This design was run with modified .lib files in place of the original ASAP7 PDK's. Gate delays, capacitances and power were changed (see the excerpt below), so these are not the results of the original ASAP7. The PDK's .lef, .gds and wire RC files are unchanged.

$ cat config.mk
export PLATFORM = asap7
export DESIGN_NAME = vga_rx_monitor
export DESIGN_NICKNAME = d
export VERILOG_FILES = /design/src/rtl/vga_rx_monitor.sv
export SDC_FILE = /design/constraint.sdc
export NUM_CORES = 1
export LEC_CHECK = 0
export BC_NLDM_LIB_FILES = /design/modified/asap7sc7p5t_AO_RVT_FF_nldm_211120.lib /design/modified/asap7sc7p5t_INVBUF_RVT_FF_nldm_220122.lib /design/modified/asap7sc7p5t_OA_RVT_FF_nldm_211120.lib /design/modified/asap7sc7p5t_SIMPLE_RVT_FF_nldm_211120.lib /design/modified/asap7sc7p5t_SEQ_RVT_FF_nldm_220123.lib
export BUFFER_PORTS_ARGS = -buffer_cell BUFx4_ASAP7_75t_R
export CORE_MARGIN = 2
export CORE_UTILIZATION = 32
export CORNER = BC
export CTS_CLUSTER_SIZE = 12
export DETAILED_ROUTE_END_ITERATION = 8
export GPL_ROUTABILITY_DRIVEN = 0
export GPL_TIMING_DRIVEN = 0
export MAX_ROUTING_LAYER = M5
export PLACE_DENSITY = 0.55
export SETUP_SLACK_MARGIN = 20.0
export SLEW_MARGIN = 25
export SYNTH_ARGS = -nofsm -noshare
export SYNTH_HDL_FRONTEND = slang
export SYNTH_SLANG_ARGS = --single-unit
$ cat constraint.sdc
# times in ps, capacitances in fF
create_clock -name clk -period 545 [get_ports clk]
set_clock_uncertainty 5 [all_clocks]
set_input_delay 163.5 -clock clk [delete_from_list [all_inputs] [get_ports clk]]
set_output_delay 163.5 -clock clk [all_outputs]
set_load 10 [all_outputs]
$ cat src/rtl/vga_rx_monitor.sv
// rtl/vga_rx_monitor.sv - VGA receive-side timing checker, lock tracker and pixel capture
// Optional feature macro: VGA_RX_CHECKSUM_EN (adds frameSum, a per-frame rotating-XOR checksum).
module vga_rx_monitor #(
  parameter int H_ACTIVE        = 640,
  parameter int H_FRONT         = 16,
  parameter int H_SYNC          = 96,
  parameter int H_BACK          = 48,
  parameter int V_ACTIVE        = 480,
  parameter int V_FRONT         = 10,
  parameter int V_SYNC          = 2,
  parameter int V_BACK          = 33,
  parameter bit SYNC_ACTIVE_LOW = 1'b1,
  parameter int LOCK_FRAMES     = 2
) (
  input  logic        clk,
  input  logic        reset,
  input  logic        pixelEnable,
  input  logic        hSync,
  input  logic        vSync,
  input  logic [7:0]  rgb,
  output logic        locked,
  output logic        pixelValid,
  output logic [9:0]  xPos,
  output logic [9:0]  yPos,
  output logic [7:0]  pixel,
  output logic        frameDone,
  output logic [7:0]  errCount
`ifdef VGA_RX_CHECKSUM_EN
  ,
  output logic [15:0] frameSum
`endif
);

  localparam int         H_TOTAL  = H_ACTIVE + H_FRONT + H_SYNC + H_BACK;
  localparam int         V_TOTAL  = V_ACTIVE + V_FRONT + V_SYNC + V_BACK;
  localparam logic [9:0] H_START  = 10'(H_SYNC + H_BACK);
  localparam logic [9:0] H_END    = 10'(H_SYNC + H_BACK + H_ACTIVE);
  localparam logic [9:0] H_LAST   = 10'(H_TOTAL - 1);
  localparam logic [9:0] H_SYNC_W = 10'(H_SYNC);
  localparam logic [9:0] V_START  = 10'(V_SYNC + V_BACK);
  localparam logic [9:0] V_END    = 10'(V_SYNC + V_BACK + V_ACTIVE);
  localparam logic [9:0] V_LAST   = 10'(V_TOTAL - 1);
  localparam logic [9:0] V_SYNC_W = 10'(V_SYNC);
  localparam logic [9:0] CNT_MAX  = 10'h3FF;
  localparam logic [3:0] LOCK_N   = 4'(LOCK_FRAMES);

  typedef enum logic [1:0] {SEARCH, ACQUIRE, LOCKED} stateType;

  stateType   state, stateNext;
  logic [3:0] goodFrames, goodNext;
  logic       hsPrev, vsPrev, hRef, vRef;
  logic [9:0] hCnt, vCnt, hsWidth, vsWidth;
  logic [9:0] hCntNext, vCntNext;
  logic       hs, vs, hEdge, vEdge, hErr, vErr, anyErr;
  logic       colActive, rowActive;
  logic       pixelValidNext, frameDoneNext, errInc;

  assign hs    = SYNC_ACTIVE_LOW ? ~hSync : hSync;
  assign vs    = SYNC_ACTIVE_LOW ? ~vSync : vSync;
  assign hEdge = hs & ~hsPrev;
  // vertical sync is only looked at on line starts, so vEdge is line-granular
  assign vEdge = hEdge & vs & ~vsPrev;

  assign hCntNext = hEdge ? 10'd0 : ((hCnt == CNT_MAX) ? hCnt : hCnt + 10'd1);
  assign vCntNext = vEdge ? 10'd0 :
                    ((hEdge && (vCnt != CNT_MAX)) ? vCnt + 10'd1 : vCnt);

  // hCnt about to hit 1023 means the line never got its sync
  assign hErr = (hEdge & hRef & ((hCnt != H_LAST) | (hsWidth != H_SYNC_W))) |
                (~hEdge & (hCnt == CNT_MAX - 10'd1));
  assign vErr = vEdge & vRef & ((vCnt != V_LAST) | (vsWidth != V_SYNC_W));
  assign anyErr = hErr | vErr;

  assign colActive = (hCntNext >= H_START) && (hCntNext < H_END);
  assign rowActive = (vCntNext >= V_START) && (vCntNext < V_END);

  always_ff @(posedge clk) begin
    if (reset) begin
      state      <= SEARCH;
      goodFrames <= 4'd0;
      locked     <= 1'b0;
    end else begin
      state      <= stateNext;
      goodFrames <= goodNext;
      locked     <= (stateNext == LOCKED);
    end
  end

  always_comb begin
    stateNext      = state;
    goodNext       = goodFrames;
    errInc         = 1'b0;
    frameDoneNext  = 1'b0;
    pixelValidNext = 1'b0;
    if (pixelEnable) begin
      pixelValidNext = (state == LOCKED) && colActive && rowActive;
      case (state)
        SEARCH: begin
          if (vEdge) begin
            stateNext = ACQUIRE;
            goodNext  = 4'd0;
          end
        end
        ACQUIRE: begin
          if (anyErr) begin
            stateNext = SEARCH;
            errInc    = 1'b1;
          end else if (vEdge) begin
            goodNext = goodFrames + 4'd1;
            if (goodNext == LOCK_N) begin
              stateNext     = LOCKED;
              frameDoneNext = 1'b1;
            end
          end
        end
        LOCKED: begin
          if (anyErr) begin
            stateNext = SEARCH;
            errInc    = 1'b1;
          end else if (vEdge) begin
            frameDoneNext = 1'b1;
          end
        end
        default: stateNext = SEARCH;
      endcase
    end
  end

  always_ff @(posedge clk) begin
    if (reset) begin
      hsPrev     <= 1'b0;
      vsPrev     <= 1'b0;
      hRef       <= 1'b0;
      vRef       <= 1'b0;
      hCnt       <= 10'd0;
      vCnt       <= 10'd0;
      hsWidth    <= 10'd0;
      vsWidth    <= 10'd0;
      pixelValid <= 1'b0;
      frameDone  <= 1'b0;
      xPos       <= 10'd0;
      yPos       <= 10'd0;
      pixel      <= 8'd0;
      errCount   <= 8'd0;
    end else begin
      pixelValid <= pixelValidNext;
      frameDone  <= frameDoneNext;
      if (pixelEnable) begin
        hsPrev <= hs;
        hCnt   <= hCntNext;
        vCnt   <= vCntNext;
        if (hEdge) begin
          vsPrev <= vs;
          hRef   <= 1'b1;
        end
        if (vEdge) vRef <= 1'b1;
        if (hEdge) hsWidth <= 10'd1;
        else if (hs && hsPrev && (hsWidth != CNT_MAX)) hsWidth <= hsWidth + 10'd1;
        if (vEdge) vsWidth <= 10'd1;
        else if (hEdge && vs && vsPrev && (vsWidth != CNT_MAX)) vsWidth <= vsWidth + 10'd1;
        if (pixelValidNext) begin
          xPos  <= hCntNext - H_START;
          yPos  <= vCntNext - V_START;
          pixel <= rgb;
        end
        if (errInc && (errCount != 8'hFF)) errCount <= errCount + 8'd1;
      end
    end
  end

`ifdef VGA_RX_CHECKSUM_EN
  logic [15:0] acc;

  always_ff @(posedge clk) begin
    if (reset) begin
      acc      <= 16'd0;
      frameSum <= 16'd0;
    end else if (pixelEnable) begin
      if (vEdge) begin
        if (frameDoneNext) frameSum <= acc;
        acc <= 16'd0;
      end else if (pixelValidNext) begin
        acc <= {acc[14:0], acc[15]} ^ {8'h00, rgb};
      end
    end
  end
`endif

endmodule

$ cat asap7_excerpts/config.mk
# From asap7/config.mk (excerpt)
# The design's config.mk overrides what is set with ?=.
export DONT_USE_CELLS          = *x1p*_ASAP7* *xp*_ASAP7*
export DONT_USE_CELLS          += SDF* ICG*
export IO_PLACER_H             ?= M4
export IO_PLACER_V             ?= M5
export MIN_ROUTING_LAYER       ?= M2
export MIN_CLK_ROUTING_LAYER   ?= M4
export MAX_ROUTING_LAYER       ?= M7
$ cat asap7_excerpts/tech.lef
# From asap7/lef/asap7_tech_1x_201209.lef (excerpt)
LAYER M1
  TYPE ROUTING ;
  DIRECTION VERTICAL ;
  PITCH 0.036 ;
  WIDTH 0.018 ;
END M1
LAYER M2
  TYPE ROUTING ;
  DIRECTION HORIZONTAL ;
  WIDTH 0.018 ;
  PITCH 0.045 0.036 ;
END M2
LAYER M3
  TYPE ROUTING ;
  DIRECTION VERTICAL ;
  PITCH 0.036 ;
  WIDTH 0.018 ;
END M3
LAYER M4
  TYPE ROUTING ;
  DIRECTION HORIZONTAL ;
  PITCH 0.048 ;
  WIDTH 0.024 ;
END M4
LAYER M5
  TYPE ROUTING ;
  DIRECTION VERTICAL ;
  PITCH 0.048 ;
  WIDTH 0.024 ;
END M5
LAYER M6
  TYPE ROUTING ;
  DIRECTION HORIZONTAL ;
  PITCH 0.064 ;
  WIDTH 0.032 ;
END M6
LAYER M7
  TYPE ROUTING ;
  DIRECTION VERTICAL ;
  PITCH 0.064 ;
  WIDTH 0.032 ;
  TYPE ROUTING ;
  DIRECTION VERTICAL ;
END M7
# From asap7/lef/asap7sc7p5t_28_R_1x_220121a.lef (excerpt)
SITE asap7sc7p5t
  CLASS CORE ;
  SIZE 0.054 BY 0.270 ;
END asap7sc7p5t
$ cat asap7_excerpts/setRC.tcl
# From asap7/setRC.tcl (excerpt)
# Resistance in kohm and capacitance in fF, per um of wire. Final timing uses extracted values instead.
set_layer_rc -layer M2 -resistance 4.62311E-02 -capacitance 1.84542E-01
set_layer_rc -layer M3 -resistance 3.63251E-02 -capacitance 1.53955E-01
set_layer_rc -layer M4 -resistance 2.03083E-02 -capacitance 1.89434E-01
set_layer_rc -layer M5 -resistance 1.93005E-02 -capacitance 1.71593E-01
set_layer_rc -layer M6 -resistance 1.18619E-02 -capacitance 1.76146E-01
set_layer_rc -layer M7 -resistance 1.25311E-02 -capacitance 1.47030E-01
set_wire_rc -signal -resistance 3.23151E-02 -capacitance 1.73323E-01
set_wire_rc -clock -resistance 5.13971E-02 -capacitance 1.44549E-01
$ cat asap7_excerpts/modified/cells.lib
/* Modified .lib (not the original ASAP7 values) */
/* An excerpt, not the whole library; the values are the modified ones that the flow read. Cells:
   for some kinds of gate, the type with the most total area after synthesis of run 1. It also
   covers part of the worst setup path after synthesis of run 1. Delay tables are given for some
   arcs of that path, cut to the rows and columns near its slews and loads. Of an arc's conditions,
   only those that set its delay on the path are kept. Further tables are examples, with their first
   few index points only. Units and nominal conditions, the same in each file, are given once.
   Everything else is left out. */
/* /design/modified/asap7sc7p5t_AO_RVT_FF_nldm_211120.lib (modified) */
library (asap7sc7p5t_AO_RVT_FF_nldm_211120) {
  delay_model : table_lookup;
  capacitive_load_unit (1,ff);
  leakage_power_unit : "1pW";
  time_unit : "1ps";
  voltage_unit : "1V";
  nom_voltage : 0.77;
  lu_table_template (delay_template_7x7_x1) {
    variable_1 : input_net_transition;
    variable_2 : total_output_net_capacitance;
  }
  cell (AOI21x1_ASAP7_75t_R) {
    area : 0.11664;
    leakage_power () {
      value : 56.5548;
    }
    pin (Y) {
      direction : output;
      function : "(!A1 * !B) + (!A2 * !B)";
      max_capacitance : 23.04;
    }
    pin (A1) {
      direction : input;
      capacitance : 1.61173;
      rise_capacitance : 1.59026;
      fall_capacitance : 1.61173;
    }
    pin (A2) {
      direction : input;
      capacitance : 1.4167;
      rise_capacitance : 1.41549;
      fall_capacitance : 1.4167;
    }
    pin (B) {
      direction : input;
      capacitance : 1.61411;
      rise_capacitance : 1.61411;
      fall_capacitance : 1.61087;
    }
  }
  cell (AOI221x1_ASAP7_75t_R) {
    area : 0.20412;
    pin (Y) {
      direction : output;
      function : "(!A1 * !B1 * !C) + (!A1 * !B2 * !C) + (!A2 * !B1 * !C) + (!A2 * !B2 * !C)";
      max_capacitance : 46.08;
      timing () {
        related_pin : "C";
        timing_sense : negative_unate;
        timing_type : combinational;
        when : "(A1 * !A2 * B1 * !B2)";
        cell_fall (delay_template_7x7_x1) {
          index_1 ("10, 20, 40");
          index_2 ("2.88, 5.76");
          values ( \
            "19.7773, 31.402", \
            "23.3002, 34.8385", \
            "29.9064, 42.2009" \
          );
        }
      }
    }
    pin (A1) {
      direction : input;
      capacitance : 1.26836;
      rise_capacitance : 1.24618;
      fall_capacitance : 1.26836;
    }
    pin (A2) {
      direction : input;
      capacitance : 1.20862;
      rise_capacitance : 1.19565;
      fall_capacitance : 1.20862;
    }
    pin (B1) {
      direction : input;
      capacitance : 1.27148;
      rise_capacitance : 1.25121;
      fall_capacitance : 1.27148;
    }
    pin (B2) {
      direction : input;
      capacitance : 1.21836;
      rise_capacitance : 1.20633;
      fall_capacitance : 1.21836;
    }
    pin (C) {
      direction : input;
      capacitance : 1.23934;
      rise_capacitance : 1.23934;
      fall_capacitance : 1.23782;
    }
  }
}
/* /design/modified/asap7sc7p5t_INVBUF_RVT_FF_nldm_220122.lib (modified) */
library (asap7sc7p5t_INVBUF_RVT_FF_nldm_211120) {
  lu_table_template (delay_template_7x7_x1) {
    variable_1 : input_net_transition;
    variable_2 : total_output_net_capacitance;
  }
  cell (BUFx2_ASAP7_75t_R) {
    area : 0.0729;
    leakage_power () {
      value : 84.3692;
    }
    pin (Y) {
      direction : output;
      function : "A";
      max_capacitance : 92.16;
    }
    pin (A) {
      direction : input;
      capacitance : 0.859793;
      rise_capacitance : 0.859793;
      fall_capacitance : 0.859292;
    }
  }
  cell (BUFx3_ASAP7_75t_R) {
    area : 0.08748;
    pin (Y) {
      direction : output;
      function : "A";
      max_capacitance : 92.16;
      timing () {
        related_pin : "A";
        timing_sense : positive_unate;
        timing_type : combinational;
        cell_rise (delay_template_7x7_x1) {
          index_1 ("5, 10");
          index_2 ("5.76, 11.52");
          values ( \
            "16.1685, 21.4832", \
            "17.6644, 22.9715" \
          );
        }
      }
    }
    pin (A) {
      direction : input;
      capacitance : 1.03333;
      rise_capacitance : 1.03312;
      fall_capacitance : 1.03333;
    }
  }
  cell (INVx1_ASAP7_75t_R) {
    area : 0.04374;
    leakage_power () {
      value : 25.4406;
    }
    pin (Y) {
      direction : output;
      function : "!A";
      max_capacitance : 46.08;
    }
    pin (A) {
      direction : input;
      capacitance : 0.683716;
      rise_capacitance : 0.683678;
      fall_capacitance : 0.683716;
    }
  }
  cell (INVx3_ASAP7_75t_R) {
    area : 0.0729;
    pin (Y) {
      direction : output;
      function : "!A";
      max_capacitance : 92.16;
      timing () {
        related_pin : "A";
        timing_sense : negative_unate;
        timing_type : combinational;
        cell_rise (delay_template_7x7_x1) {
          index_1 ("5, 10");
          index_2 ("5.76, 11.52");
          values ( \
            "9.80431, 15.9011", \
            "11.8445, 18.0321" \
          );
        }
      }
    }
    pin (A) {
      direction : input;
      capacitance : 1.95945;
      rise_capacitance : 1.95867;
      fall_capacitance : 1.95945;
    }
  }
}
/* /design/modified/asap7sc7p5t_OA_RVT_FF_nldm_211120.lib (modified) */
library (asap7sc7p5t_OA_RVT_FF_nldm_211120) {
  lu_table_template (delay_template_7x7_x1) {
    variable_1 : input_net_transition;
    variable_2 : total_output_net_capacitance;
  }
  power_lut_template (power_template_7x7_x1) {
    variable_1 : input_transition_time;
    variable_2 : total_output_net_capacitance;
  }
  cell (OA211x2_ASAP7_75t_R) {
    area : 0.11664;
    leakage_power () {
      value : 91.1921;
    }
    pin (Y) {
      direction : output;
      function : "(A1 * B * C) + (A2 * B * C)";
      max_capacitance : 92.16;
      timing () {
        related_pin : "B";
        timing_sense : positive_unate;
        timing_type : combinational;
        when : "(A1 * !A2 * C)";
        cell_rise (delay_template_7x7_x1) {
          index_1 ("10, 20");
          index_2 ("1.44, 2.88");
          values ( \
            "14.7033, 16.7142", \
            "16.1979, 18.2092" \
          );
        }
      }
      internal_power () {
        related_pin : "C";
        when : "(!A1 * A2 * B)";
        rise_power (power_template_7x7_x1) {
          index_1 ("5, 10");
          index_2 ("1.44, 2.88, 5.76");
          values ( \
            "0.35555, 0.364845, 0.379151", \
            "0.352253, 0.361233, 0.375663" \
          );
        }
      }
    }
    pin (A1) {
      direction : input;
      capacitance : 0.735986;
      rise_capacitance : 0.729829;
      fall_capacitance : 0.735986;
    }
    pin (A2) {
      direction : input;
      capacitance : 0.77577;
      rise_capacitance : 0.775291;
      fall_capacitance : 0.77577;
    }
    pin (B) {
      direction : input;
      capacitance : 0.594343;
      rise_capacitance : 0.594343;
      fall_capacitance : 0.585196;
    }
    pin (C) {
      direction : input;
      capacitance : 0.608275;
      rise_capacitance : 0.608275;
      fall_capacitance : 0.597233;
    }
  }
}
/* /design/modified/asap7sc7p5t_SIMPLE_RVT_FF_nldm_211120.lib (modified) */
library (asap7sc7p5t_SIMPLE_RVT_FF_nldm_250407) {
  lu_table_template (delay_template_7x7) {
    variable_1 : input_net_transition;
    variable_2 : total_output_net_capacitance;
  }
  power_lut_template (power_template_7x7) {
    variable_1 : input_transition_time;
    variable_2 : total_output_net_capacitance;
  }
  cell (AND3x1_ASAP7_75t_R) {
    area : 0.08748;
    cell_leakage_power : 66.4168;
    leakage_power () {
      value : 66.4168;
    }
    pin (Y) {
      direction : output;
      function : "(A * B * C)";
      max_capacitance : 46.08;
    }
    pin (A) {
      direction : input;
      capacitance : 0.797053;
      rise_capacitance : 0.795955;
      fall_capacitance : 0.797053;
    }
    pin (B) {
      direction : input;
      capacitance : 0.747185;
      rise_capacitance : 0.747185;
      fall_capacitance : 0.733557;
    }
    pin (C) {
      direction : input;
      capacitance : 0.787409;
      rise_capacitance : 0.787409;
      fall_capacitance : 0.772843;
    }
  }
  cell (AND4x1_ASAP7_75t_R) {
    area : 0.10206;
    pin (Y) {
      direction : output;
      function : "(A * B * C * D)";
      max_capacitance : 46.08;
      timing () {
        related_pin : "D";
        timing_sense : positive_unate;
        timing_type : combinational;
        cell_rise (delay_template_7x7) {
          index_1 ("10, 20, 40");
          index_2 ("0.72, 1.44");
          values ( \
            "15.2749, 17.2652", \
            "15.9926, 17.9826", \
            "16.9835, 19.0227" \
          );
        }
      }
    }
    pin (A) {
      direction : input;
      capacitance : 0.80226;
      rise_capacitance : 0.800793;
      fall_capacitance : 0.80226;
    }
    pin (B) {
      direction : input;
      capacitance : 0.748908;
      rise_capacitance : 0.748908;
      fall_capacitance : 0.736046;
    }
    pin (C) {
      direction : input;
      capacitance : 0.746775;
      rise_capacitance : 0.746775;
      fall_capacitance : 0.732771;
    }
    pin (D) {
      direction : input;
      capacitance : 0.768668;
      rise_capacitance : 0.768668;
      fall_capacitance : 0.753775;
    }
  }
  cell (NAND2x1_ASAP7_75t_R) {
    area : 0.08748;
    cell_leakage_power : 83.9762;
    leakage_power () {
      value : 83.9762;
    }
    pin (Y) {
      direction : output;
      function : "(!A) + (!B)";
      max_capacitance : 46.08;
      timing () {
        related_pin : "B";
        timing_sense : negative_unate;
        timing_type : combinational;
        cell_rise (delay_template_7x7) {
          index_1 ("10, 20");
          index_2 ("0.72, 1.44");
          values ( \
            "8.19406, 10.4122", \
            "10.5485, 13.482" \
          );
        }
      }
      internal_power () {
        related_pin : "B";
        rise_power (power_template_7x7) {
          index_1 ("5, 10");
          index_2 ("0.72, 1.44, 2.88");
          values ( \
            "0.33669, 0.368111, 0.39686", \
            "0.307081, 0.334342, 0.36605" \
          );
        }
      }
    }
    pin (A) {
      direction : input;
      capacitance : 1.25162;
      rise_capacitance : 1.25162;
      fall_capacitance : 1.21256;
    }
    pin (B) {
      direction : input;
      capacitance : 1.25344;
      rise_capacitance : 1.25157;
      fall_capacitance : 1.25344;
    }
  }
  cell (NOR2x1_ASAP7_75t_R) {
    area : 0.08748;
    cell_leakage_power : 38.0745;
    leakage_power () {
      value : 38.0745;
    }
    pin (Y) {
      direction : output;
      function : "(!A * !B)";
      max_capacitance : 46.08;
      timing () {
        related_pin : "A";
        timing_sense : negative_unate;
        timing_type : combinational;
        cell_rise (delay_template_7x7) {
          index_1 ("5, 10");
          index_2 ("0.72, 1.44");
          values ( \
            "7.2763, 9.30214", \
            "8.58328, 10.6738" \
          );
        }
      }
    }
    pin (A) {
      direction : input;
      capacitance : 1.59058;
      rise_capacitance : 1.53702;
      fall_capacitance : 1.59058;
    }
    pin (B) {
      direction : input;
      capacitance : 1.61212;
      rise_capacitance : 1.61212;
      fall_capacitance : 1.60926;
    }
  }
  cell (OR3x1_ASAP7_75t_R) {
    area : 0.08748;
    cell_leakage_power : 42.956;
    leakage_power () {
      value : 42.956;
    }
    pin (Y) {
      direction : output;
      function : "(A) + (B) + (C)";
      max_capacitance : 46.08;
    }
    pin (A) {
      direction : input;
      capacitance : 0.673306;
      rise_capacitance : 0.673306;
      fall_capacitance : 0.672041;
    }
    pin (B) {
      direction : input;
      capacitance : 0.631583;
      rise_capacitance : 0.619504;
      fall_capacitance : 0.631583;
    }
    pin (C) {
      direction : input;
      capacitance : 0.665656;
      rise_capacitance : 0.652158;
      fall_capacitance : 0.665656;
    }
  }
  cell (OR4x2_ASAP7_75t_R) {
    area : 0.11664;
    pin (Y) {
      direction : output;
      function : "(A) + (B) + (C) + (D)";
      max_capacitance : 92.16;
      timing () {
        related_pin : "D";
        timing_sense : positive_unate;
        timing_type : combinational;
        cell_fall (delay_template_7x7) {
          index_1 ("5, 10, 20");
          index_2 ("1.44, 2.88, 5.76");
          values ( \
            "23.3871, 25.8134, 29.6944", \
            "23.9845, 26.41, 30.2878", \
            "25.0697, 27.494, 31.3745" \
          );
        }
      }
    }
    pin (A) {
      direction : input;
      capacitance : 0.676662;
      rise_capacitance : 0.676662;
      fall_capacitance : 0.675479;
    }
    pin (B) {
      direction : input;
      capacitance : 0.632389;
      rise_capacitance : 0.620341;
      fall_capacitance : 0.632389;
    }
    pin (C) {
      direction : input;
      capacitance : 0.630033;
      rise_capacitance : 0.617472;
      fall_capacitance : 0.630033;
    }
    pin (D) {
      direction : input;
      capacitance : 0.648606;
      rise_capacitance : 0.634493;
      fall_capacitance : 0.648606;
    }
  }
  cell (XNOR2x2_ASAP7_75t_R) {
    area : 0.16038;
    cell_leakage_power : 83.3571;
    leakage_power () {
      value : 83.3571;
    }
    pin (Y) {
      direction : output;
      function : "(A * B) + (!A * !B)";
      max_capacitance : 92.16;
      timing () {
        related_pin : "A";
        timing_sense : non_unate;
        timing_type : combinational;
        cell_rise (delay_template_7x7) {
          index_1 ("5, 10, 20");
          index_2 ("1.44, 2.88");
          values ( \
            "17.2103, 19.0922", \
            "18.1693, 20.0557", \
            "19.8477, 21.7317" \
          );
        }
      }
    }
    pin (A) {
      direction : input;
      capacitance : 1.48267;
      rise_capacitance : 1.47389;
      fall_capacitance : 1.48267;
    }
    pin (B) {
      direction : input;
      capacitance : 1.38965;
      rise_capacitance : 1.38965;
      fall_capacitance : 1.25796;
    }
  }
}
/* /design/modified/asap7sc7p5t_SEQ_RVT_FF_nldm_220123.lib (modified) */
library (asap7sc7p5t_SEQ_RVT_FF_nldm_220123) {
  lu_table_template (delay_template_7x7) {
    variable_1 : input_net_transition;
    variable_2 : total_output_net_capacitance;
  }
  power_lut_template (passive_power_template_7x1) {
    variable_1 : input_transition_time;
  }
  cell (DFFHQNx1_ASAP7_75t_R) {
    area : 0.2916;
    leakage_power () {
      value : 140.149;
    }
    pin (QN) {
      direction : output;
      function : "IQN";
      max_capacitance : 46.08;
      timing () {
        related_pin : "CLK";
        timing_sense : non_unate;
        timing_type : rising_edge;
        cell_rise (delay_template_7x7) {
          index_1 ("5, 10");
          index_2 ("0.72, 1.44, 2.88");
          values ( \
            "28.0166, 30.7815, 35.3023", \
            "29.3221, 32.054, 36.5799" \
          );
        }
      }
    }
    pin (CLK) {
      direction : input;
      capacitance : 0.725594;
      rise_capacitance : 0.719254;
      fall_capacitance : 0.725594;
      internal_power () {
        when : "(!D * !QN)";
        fall_power (passive_power_template_7x1) {
          index_1 ("5, 10, 20");
          values ( \
            "0.802932, 0.796451, 0.790682" \
          );
        }
      }
    }
    pin (D) {
      direction : input;
      capacitance : 0.863676;
      rise_capacitance : 0.863676;
      fall_capacitance : 0.860766;
    }
    ff (IQN,IQNN) {
      clocked_on : "CLK";
      next_state : "!D";
    }
  }
}
(results with the modified .lib)
## Use of the excerpt's cells after synthesis of run 1

Instances and area:

| cell type | count | total area (µm²) |
|---|---|---|
| DFFHQNx1 | 89 | 25.952 |
| NAND2x1 | 61 | 5.336 |
| OA211x2 | 38 | 4.432 |
| INVx1 | 84 | 3.674 |
| OR3x1 | 34 | 2.974 |
| AOI21x1 | 24 | 2.799 |
| NOR2x1 | 31 | 2.712 |
| AND3x1 | 25 | 2.187 |
| XNOR2x2 | 13 | 2.085 |
| BUFx2 | 24 | 1.750 |
| AND4x1 | 14 | 1.429 |
| AOI221x1 | 2 | 0.408 |
| BUFx3 | 3 | 0.262 |
| OR4x2 | 2 | 0.233 |
| INVx3 | 1 | 0.073 |
| other types (22) | 159 | 18.560 |
| all cells | 604 | 74.868 |

## Cell delays on the worst setup path before layout of run 1

Ideal clock, no wire load.

| start of the path | value |
|---|---|
| path type | input port to flip-flop |
| input arrival | 163.5 ps |

Arc by arc:

| cell type | arc | edges | slew at the input (ps) | load capacitance (fF) | cell delay (ps) |
|---|---|---|---|---|---|
| INVx3 | A to Y | fall to rise | 0.0 | 8.43 | 10.5 |
| AND4x1 | D to Y | rise to rise | 21.0 | 1.03 | 16.9 |
| BUFx3 | A to Y | rise to rise | 8.7 | 8.83 | 20.1 |
| AOI221x1 | C to Y | rise to fall | 20.7 | 4.47 | 29.9 |
| AO211x2 | C to Y | fall to fall | 58.9 | 4.81 | 36.4 |
| OR4x2 | D to Y | fall to fall | 19.4 | 1.93 | 25.8 |
| AO221x1 | A2 to Y | fall to fall | 10.6 | 1.98 | 30.1 |
| BUFx6f | A to Y | fall to fall | 17.0 | 20.28 | 23.6 |
| BUFx12f | A to Y | fall to fall | 20.8 | 15.18 | 19.7 |
| NAND2x1 | B to Y | fall to rise | 11.5 | 0.59 | 8.1 |
| OA211x2 | B to Y | rise to rise | 11.7 | 0.86 | 14.2 |

| end of the path | value |
|---|---|
| arrival | 398.9 ps |
| data required time | 527.6 ps |
| path slack | 128.6 ps |

(results with the modified .lib)
==> out/metrics.cfg, run 1 <==
[cts]
cts.path.max_buffers=2
root_buffer=BUFx4
cts_setup_buffers=0
clock_latency_ps=56
cts_sinks=89
path_clk_slew_ps=26
htree_levels=3
cts_tree=built
postCtsHoldBufs=0
cts_buffers=9
cts_resized=0

[routing]
vias_per_cell=6.925
wire_per_inst_um=2.135
wl_um=1672
drt_iter0_drc=140
drt-m2-wl_um=718
route.m3.wl_um=813
drcViolationCount=0
wl_m4_um=97
vias=5422
ant_nets=0
dr.pass1.iters=2

[synthesis]
synth_warnings=1
synth_area_leaders=DFFHQNx1 (35%), NAND2x1 (7.1%), OA211x2 (5.9%)
postSynthAreaPerCell_sq_um=0.1240
netlist.area_leader.share=0.3466
ys_ff_latch=89
synth_cell_types=37
yosysTopAreaCell=DFFHQNx1
yosysSeqAreaShare=0.3466
synth_area_sq_um=74.87
synth_nets=617
synthCells=604

[setup_path]
criticalPathCategory=input pin to flop
cp_max_fo=10
worstPathRequired_ps=587
r2r_setup_slack_ps=218
worst_setup_path_end_kind=flop
arrival_ps=458
cp-start-kind=input pin
cpPeakStageDelay_ps=38
cp_slowest_cell=AO211x2
worstPathCellList=BUFx4, INVx3, AND4x1, BUFx3, AOI221x1, AO211x2, OR4x2, AO221x1, BUFx6f, BUFx12f, NAND2x1, OA211x2

[sta]
finalCriticalPeriod_ps=416.3
max_slew_margin=0.7497
setup_viol=0
finalSetupTns_ps=0
worst_slew_pin_slew_ps=80.11
fin_crit_sh=0.7639
rsz0062_at_grt=false
report.final.slew_viol_count=0
timing.fmax_ghz=2.402
hold_viol=0
fin_ws_ps=128.7
holdWs_ps=29.97

[layout]
syn2layout_area_growth_pct=14.65
layout_commonest_cell=DFFHQNx1
nNetsFinal=679
drive_gt1_frac=0.3383
fin_cells=783
antenna_cells=0
final_cell_mix=DFFHQNx1 (89), INVx1 (84), NAND2x1 (61)

[floorplanning]
num_rows=56
die-area_sq_um=372.3
die_x_um=19.30
initial_core_util=0.3252
core_area_sq_um=230.2
dieHeight_um=19.30
ios=52

[placement]
numPortBuffers=51
dpl.cell_count=767
dp_hpwl_um=1270
preCtsSetupSlack_ps=75.73

[power]
ir_drop_v=0.001664
leakage_nw=49.35
powerDensity_mw_per_mm2=7506

[global_route]
grt_pass1_vias=5051
grt_overflow=0
grt_use_total=0.07075
grt_pass1_wl_um=2608
grt_max_degree=16

[run]
cap_violations=0

[hold_path]
hp-class=flop to flop

[status]
outcome=completed

## cell type report
type / instances / area [sq um]
Multi-Input combinational cell: 397 / 41.82
Fill cell: 1115 / 144.4
Inverter: 85 / 3.747
Clock inverter: 4 / 0.8748
Buffer: 33 / 3.353
Timing Repair Buffer: 51 / 5.205
Tap cell: 112 / 3.266
Sequential cell: 89 / 25.95
Clock buffer: 12 / 1.618
## logic make-up after synthesis
kind of cell	synth area share
simple gates	0.2927
xor+xnor	0.02999
flops	0.3466
buf+inv	0.09484
compound gates	0.2358
## worst max-delay path: cells and delay by family
kind / cells / cell delay, ps
compound gates: 4 / 116
buf+inv: 5 / 109
simple gates: 3 / 54
## final timing paths
path	start	end	depth (start not counted)
max reg2reg	vCnt[1]	pixel[1]	11
min reg2reg	hRef	hRef	1
max	hSync	pixel[1]	12
min	hRef	hRef	1
## synthesized netlist by cell type, drive strengths merged
cell,instances
AO31,2
DFFHQN,89
OR5,7
AND4,14
NAND3,2
OR4,20
AO21,30
AOI221,2
AO221,3
AND5,4
OR3,34
AND2,17
OAI21,6
INV,85
OA211,38
AO32,2
NOR2,31
OA22,1
XNOR2,13
OR2,12
AO211,4
AOI21,24
BUF,33
AND3,25
OA21,31
NOR3,4
NAND2,63
OA31,2
AOI211,5
XOR2,1
## sequential cells by signal, indices dropped and copies added (netlist names)
register and flops:
pixelValid 1, errCount 8, vsWidth 10, vCnt 10, xPos 10, hsPrev 1
pixel 8, locked 1, vsPrev 1, hsWidth 10, yPos 10, hCnt 10
goodFrames 4, state 2, frameDone 1, hRef 1, vRef 1
## where the power goes
group | internal [mW] | switching [mW] | total (mW)
combinational | 0.0461 | 0.0436 | 0.0897
sequential | 0.274 | 0.00771 | 0.282
clock | 0.151 | 0.122 | 0.273
## metrics by stage
step                power (mW)  utilization  cell area [sq um]
global placement        0.3821       0.3620              83.34
floorplan               0.3677            -              74.87
CTS                     0.6473       0.3728              85.83
global route            0.6582       0.3728              85.83
finish                  0.6442       0.3728              85.83
detailed placement      0.3824       0.3620              83.34
## routing by layer
| metal | GRT usage | share of wire |
|---|---|---|
| M2 | 0.1253 | 0.43 |
| M3 | 0.1098 | 0.49 |
| M4 | 0.01256 | 0.058 |
| M5 | 0.01573 | 0.025 |
| M6 | - | 0 |
| M7 | - | 0 |
Power figures use the tool's default switching activity.
==> run 2, diff against run 1 <==
==> constraint.sdc (replaced) <==
# times in ps, capacitances in fF
create_clock -name clk -period 390 [get_ports clk]
set_clock_uncertainty 5 [all_clocks]
set_input_delay 117 -clock clk [delete_from_list [all_inputs] [get_ports clk]]
set_output_delay 117 -clock clk [all_outputs]
set_load 10 [all_outputs]
(results with the modified .lib)
==> out/metrics.cfg, run 2 (synthesis results as in run 1) <==
[setup_path]
cp_max_fo=10  ; unchanged
cp-start-kind=input pin  ; unchanged
cpPeakStageDelay_ps=36  ; was 38 ps
worstRegToRegCells=11  ; unchanged
r2r_setup_slack_ps=62  ; was 218 ps
reg2reg_from=vCnt[1]  ; unchanged
worst_setup_path_end_kind=flop  ; unchanged
cp_slowest_cell=AO211x2  ; unchanged
arrival_ps=408  ; was 458 ps
worstPathRequired_ps=432  ; was 587 ps
cp-startpoint=hSync  ; unchanged
regToRegEndpoint=pixel[1]  ; unchanged
criticalPathCategory=input pin to flop  ; unchanged
worstPathCellList=BUFx4, INVx3, AND4x1, BUFx3, AOI221x1, AO211x2, OR4x2, AO221x1, BUFx6f, BUFx12f, NAND2x1, OA211x2  ; unchanged

[floorplanning]
num_rows=56  ; unchanged
core_area_sq_um=230.2  ; unchanged
die_x_um=19.30  ; unchanged
die-area_sq_um=372.3  ; unchanged
dieHeight_um=19.30  ; unchanged
initial_core_util=0.3252  ; unchanged
ios=52  ; unchanged

[placement]
dp_hpwl_um=1270  ; unchanged
dpl.cell_count=767  ; unchanged
place_area_sq_um=83.34  ; unchanged
numPortBuffers=51  ; unchanged
preCtsSetupSlack_ps=-32.77  ; was 75.73 ps

[power]
powerDensity_mw_per_mm2=10490  ; was 7506 mW/mm^2
clkPwrFrac=0.423  ; about the same
power_mw=0.9015  ; was 0.6442 mW
leakage_nw=49.41  ; was 49.35 nW
comb_power_share=0.140  ; was 0.139
pwr-share-seq=0.437  ; was 0.438
ir_drop_v=0.002324  ; was 0.001664 V
switching_share=0.2685  ; about the same
intPower_mw=0.6594  ; was 0.4712 mW
power.switching_mw=0.2421  ; was 0.1729 mW

[hold_path]
min_from=hRef  ; unchanged
hp-class=flop to flop  ; unchanged
hold_path_depth=1  ; unchanged
min_to=hRef  ; unchanged

[sta]
hold_viol=0  ; unchanged
fin_crit_sh=0.9389
worst_slew_pin_slew_ps=79.42  ; was 80.11 ps
fin_ws_ps=23.82  ; was 128.7 ps
report.final.slew_viol_count=0  ; unchanged
finalCriticalPeriod_ps=366.2
max_slew_margin=0.7518  ; was 0.7497
setup_viol=0  ; unchanged
timing.fmax_ghz=2.731
rsz0062_at_grt=false  ; unchanged

[cts]
postCtsHoldBufs=0  ; unchanged
cts.path.max_buffers=2  ; unchanged
cts_buffers=9  ; unchanged
clock_latency_ps=56  ; about the same
htree_levels=3  ; unchanged
cts_sinks=89  ; unchanged
cts_resized=0  ; unchanged
root_buffer=BUFx4  ; unchanged
path_clk_slew_ps=26  ; about the same
cts_tree=built  ; unchanged

[global_route]
busiest_layer=M2  ; unchanged
grt_util_m4=0.01256  ; unchanged
grt_use_total=0.07075  ; unchanged
use_m3=0.1098  ; unchanged
gr-usage-m2=0.1253  ; unchanged
grt_max_degree=16  ; unchanged
grt_overflow=0  ; unchanged
grt_pass1_wl_um=2608  ; unchanged
grt_pass1_vias=5051  ; unchanged

[layout]
regArea_sq_um=25.95  ; unchanged
fin_cells=784  ; was 783
antenna_cells=0  ; unchanged
layout_commonest_cell=DFFHQNx1  ; unchanged
fin_area_sq_um=85.92  ; was 85.83 sq um
syn2layout_area_growth_pct=14.76  ; was 14.65%
nFillCells=1117  ; was 1,115
drive_gt1_frac=0.3393  ; was 0.3383
multi_input_area_sq_um=41.82  ; unchanged
nNetsFinal=680  ; was 679
final_cell_mix=DFFHQNx1 (89), INVx1 (84), NAND2x1 (61)  ; unchanged
final_util=0.3732  ; was 0.3728

[run]
cap_violations=0  ; unchanged

[routing]
drt_iter0_drc=121  ; was 140
wire_per_inst_um=2.131  ; was 2.135 um
dr.pass1.iters=3  ; was 2
drt-m2-wl_um=715  ; was 718 um
route.m3.wl_um=812  ; was 813 um
vias_per_cell=6.912  ; was 6.925
wl_um=1671  ; was 1672 um
ant_nets=0  ; unchanged
vias=5419  ; was 5,422
drcViolationCount=0  ; unchanged
wl_m4_um=101  ; was 97 um

[status]
outcome=completed  ; unchanged

==> run 2: worst max-delay path: cells and delay by family <==
kind / cells / cell delay, ps
buffers and inverters: 5 / 108
AND/OR/NAND/NOR: 3 / 53
AO/OA/AOI/OAI: 4 / 115
==> run 2: area by class of cell <==
class                   instances  area share
clock inverters                 4     0.01018
flip-flops and latches         89      0.3021
well taps                     112     0.03801
clock buffers                  12     0.01884
inverters                      85     0.04361
plain buffers                  33     0.03903
repair buffers                 52     0.06160
multi-input cells             397      0.4867
==> run 2: how the worst max path moves through the flow <==
stage                          end  slack (ps)  cells past startpoint
after floorplan           pixel[0]          20                     11
after global placement    pixel[0]         -33                     12
after detailed placement  pixel[2]         -33                     12
after CTS                 pixel[3]          29                     12
after global routing      pixel[3]          20                     12
final                     pixel[1]          24                     12
==> run 2: power groups by stage <==
stage               clock network, mW  registers [mW]  logic, mW
floorplan                           0           0.408      0.106
global placement                    0           0.409      0.125
detailed placement                  0           0.409      0.125
CTS                             0.385           0.394      0.126
global route                    0.396           0.395      0.131
finish                          0.381           0.394      0.126
==> run 2: timing repair <==
| action | CTS | global route |
|---|---|---|
| endpoints found under the setup margin | 0 | 6 |
| endpoints found under the hold margin | 0 | 0 |
| setup buffers | 0 | 1 |
==> run 2: stage by stage <==
| stage | hold WS (ps) | setup TNS, ps |
|---|---|---|
| 5_1_grt | 30.65 | 0 |
| 4_1_cts | 30.03 | 0 |
| 3_5_place_dp | 29.13 | -804.0 |
| 3_3_place_gp | 28.82 | -811.9 |
| 6_report | 29.91 | 0 |
| 2_1_floorplan | 27.92 | 0 |
==> run 2: routing by layer <==
| metal | vias to the layer above | part of all wire |
|---|---|---|
| M7 | - | 0 |
| M6 | 0 | 0 |
| M5 | 0 | 0.025 |
| M4 | 30 | 0.060 |
| M3 | 219 | 0.49 |
| M2 | 2966 | 0.43 |
| M1 | 2204 | - |
==> run 3, diff against run 2 <==
--- a/config.mk
+++ b/config.mk
@@ -15,7 +15,7 @@
 export GPL_ROUTABILITY_DRIVEN = 0
 export GPL_TIMING_DRIVEN = 0
 export MAX_ROUTING_LAYER = M5
-export PLACE_DENSITY = 0.55
+export PLACE_DENSITY = 0.57
 export SETUP_SLACK_MARGIN = 20.0
 export SLEW_MARGIN = 25
 export SYNTH_ARGS = -nofsm -noshare
==> constraint.sdc (replaced) <==
# times in ps, capacitances in fF
create_clock -name clk -period 330 [get_ports clk]
set_clock_uncertainty 5 [all_clocks]
set_input_delay 99 -clock clk [delete_from_list [all_inputs] [get_ports clk]]
set_output_delay 99 -clock clk [all_outputs]
set_load 10 [all_outputs]
(results with the modified .lib)
==> out/metrics.cfg, run 3 (synthesis results as in run 1) <==
[status]
outcome=completed  ; unchanged

[floorplanning]
die_x_um=19.30  ; unchanged
num_rows=56  ; unchanged
ios=52  ; unchanged
core_area_sq_um=230.2  ; unchanged
initial_core_util=0.3252  ; unchanged
die-area_sq_um=372.3  ; unchanged
dieHeight_um=19.30  ; unchanged

[sta]
rsz0062_at_grt=true  ; was false
timing.fmax_ghz=3.251
finalSetupTns_ps=0  ; unchanged
finalCriticalPeriod_ps=307.6
setup_viol=0  ; unchanged
worst_slew_pin_slew_ps=64.83  ; was 79.42 ps
max_slew_margin=0.7974  ; was 0.7518
hold_viol=0  ; unchanged
fin_ws_ps=22.37  ; was 23.82 ps
fin_crit_sh=0.9322
holdWs_ps=29.70  ; was 29.91 ps
report.final.slew_viol_count=0  ; unchanged

[routing]
drt_iter0_drc=152  ; was 121
drt-m2-wl_um=726  ; was 715 um
dr.pass1.iters=4  ; was 3
wl_um=1725  ; was 1671 um
wire_per_inst_um=2.132  ; was 2.131 um
vias_per_cell=6.769  ; was 6.912
wl_m4_um=102  ; was 101 um
drcViolationCount=0  ; unchanged
vias=5476  ; was 5,419
highest_layer=M5  ; unchanged
route.m3.wl_um=856  ; was 812 um
ant_nets=0  ; unchanged

[global_route]
grt_pass1_wl_um=2669  ; was 2608 um
grt_use_total=0.07260  ; was 0.07075
grt_max_degree=16  ; unchanged
grt_pass1_vias=5222  ; was 5,051
grt_overflow=0  ; unchanged

[power]
leakage_nw=54.28  ; was 49.41 nW
powerDensity_mw_per_mm2=11240  ; was 10,490 mW/mm^2
ir_drop_v=0.003384  ; was 0.002324 V

[layout]
multi_input_area_sq_um=42.65  ; was 41.82 sq um
nNetsFinal=705  ; was 680
fin_cells=809  ; was 784
regArea_sq_um=26.01  ; was 25.95 sq um
syn2layout_area_growth_pct=19.55  ; was 14.76%
nFillCells=1122  ; was 1,117
fin_area_sq_um=89.51  ; was 85.92 sq um
drive_gt1_frac=0.3917  ; was 0.3393
layout_commonest_cell=DFFHQNx1  ; unchanged
final_cell_mix=DFFHQNx1 (85), INVx1 (83), BUFx4 (61)  ; was DFFHQNx1 (89), INVx1 (84), NAND2x1 (61)
antenna_cells=0  ; unchanged

[placement]
numPortBuffers=51  ; unchanged
preCtsSetupSlack_ps=-68.60  ; was -32.77 ps
dpl.cell_count=767  ; unchanged
place_area_sq_um=84.52  ; was 83.34 sq um
dp_hpwl_um=1272  ; was 1270 um

[cts]
htree_levels=3  ; unchanged
cts_buffers=9  ; unchanged
root_buffer=BUFx4  ; unchanged
postCtsHoldBufs=0  ; unchanged
cts_sinks=89  ; unchanged
path_clk_slew_ps=26  ; about the same
cts_tree=built  ; unchanged
clock_latency_ps=55  ; was 56 ps
cts.path.max_buffers=2  ; unchanged

[setup_path]
criticalPathCategory=input pin to flop  ; unchanged
arrival_ps=349  ; was 408 ps
cp-start-kind=input pin  ; unchanged
cp_slowest_cell=AO221x2  ; was AO211x2
worstPathRequired_ps=372  ; was 432 ps
cpPeakStageDelay_ps=36  ; about the same
worstPathCellList=BUFx12f, CKINVDCx16, AND4x1, BUFx6f, AOI221x1, AO211x2, OR4x2, AO221x2, BUFx4, BUFx12f, NAND2x2, OA211x2  ; was BUFx4, INVx3, AND4x1, BUFx3, AOI221x1, AO211x2, OR4x2, AO221x1, BUFx6f, BUFx12f, NAND2x1, OA211x2
path_common_cell=BUFx12f
worst_setup_path_end_kind=flop  ; unchanged
cp_max_fo=7  ; was 10

[run]
cap_violations=0  ; unchanged

[hold_path]
hp-class=flop to flop  ; unchanged

==> run 3: cell types whose count changed in the layout (fill, tap and decap cells not counted), moves of 2 or more <==
cell	before	now
BUFx3	4	25
NAND2x1	61	52
NAND2x2	2	11
NOR2x1	31	26
NOR2x2	0	5
DFFHQNx1	89	85
DFFHQNx2	0	4
BUFx12	3	0
BUFx2	24	21
BUFx12f	4	6
BUFx4f	0	2
==> run 3: final cells by class <==
cell class | count | share of cell area
sequential | 89 | 0.2906
inverter | 85 | 0.04642
clock buffer | 10 | 0.01222
tap | 112 | 0.03649
multi-input combinational | 397 | 0.4765
clock inverter | 6 | 0.009611
buffer | 33 | 0.03958
timing repair buffer | 77 | 0.08861
==> run 3: repair_timing <==
action | CTS | global route
endpoints found under the setup margin | 29 | 29
setup buffers | 13 | 7
gates cloned | 6 | 0
pin swaps | 13 | 9
gates resized for setup | 17 | 7
==> run 3: power breakdown <==
part | total (mW) | internal (mW) | switching, mW
Clock | 0.376 | 0.173 | 0.203
Sequential | 0.466 | 0.453 | 0.0127
Combinational | 0.165 | 0.0884 | 0.0762
Total | 1.01 | 0.714 | 0.292
==> run 3: layer usage <==
| layer | vias to the layer above | global-route usage |
|---|---|---|
| M7 | - | - |
| M6 | 0 | - |
| M5 | 0 | 0.01530 |
| M4 | 27 | 0.01277 |
| M3 | 190 | 0.1185 |
| M2 | 3005 | 0.1226 |
| M1 | 2254 | - |
==> run 3: metrics by stage <==
step	total power, mW	util
after floorplan	0.6097	-
after global placement	0.6343	0.3671
after detailed placement	0.6351	0.3671
after CTS	1.006	0.3856
after global routing	1.029	0.3887
final	1.006	0.3887
==> run 3: worst paths after layout <==
| check | from | to | slack, ps | depth (start not counted) |
|---|---|---|---|---|
| setup / recovery | hSync | pixel[1] | 22 | 12 |
| hold / removal | vRef | vRef | 30 | 1 |
| setup reg to reg | vCnt[2] | pixel[1] | 25 | 10 |
| hold reg to reg | vRef | vRef | 30 | 1 |
==> run 3: critical path, delay by kind of cell <==
kind	cells	cell delay (ps)
buf+inv	5	82
compound gates	4	106
simple gates	3	52
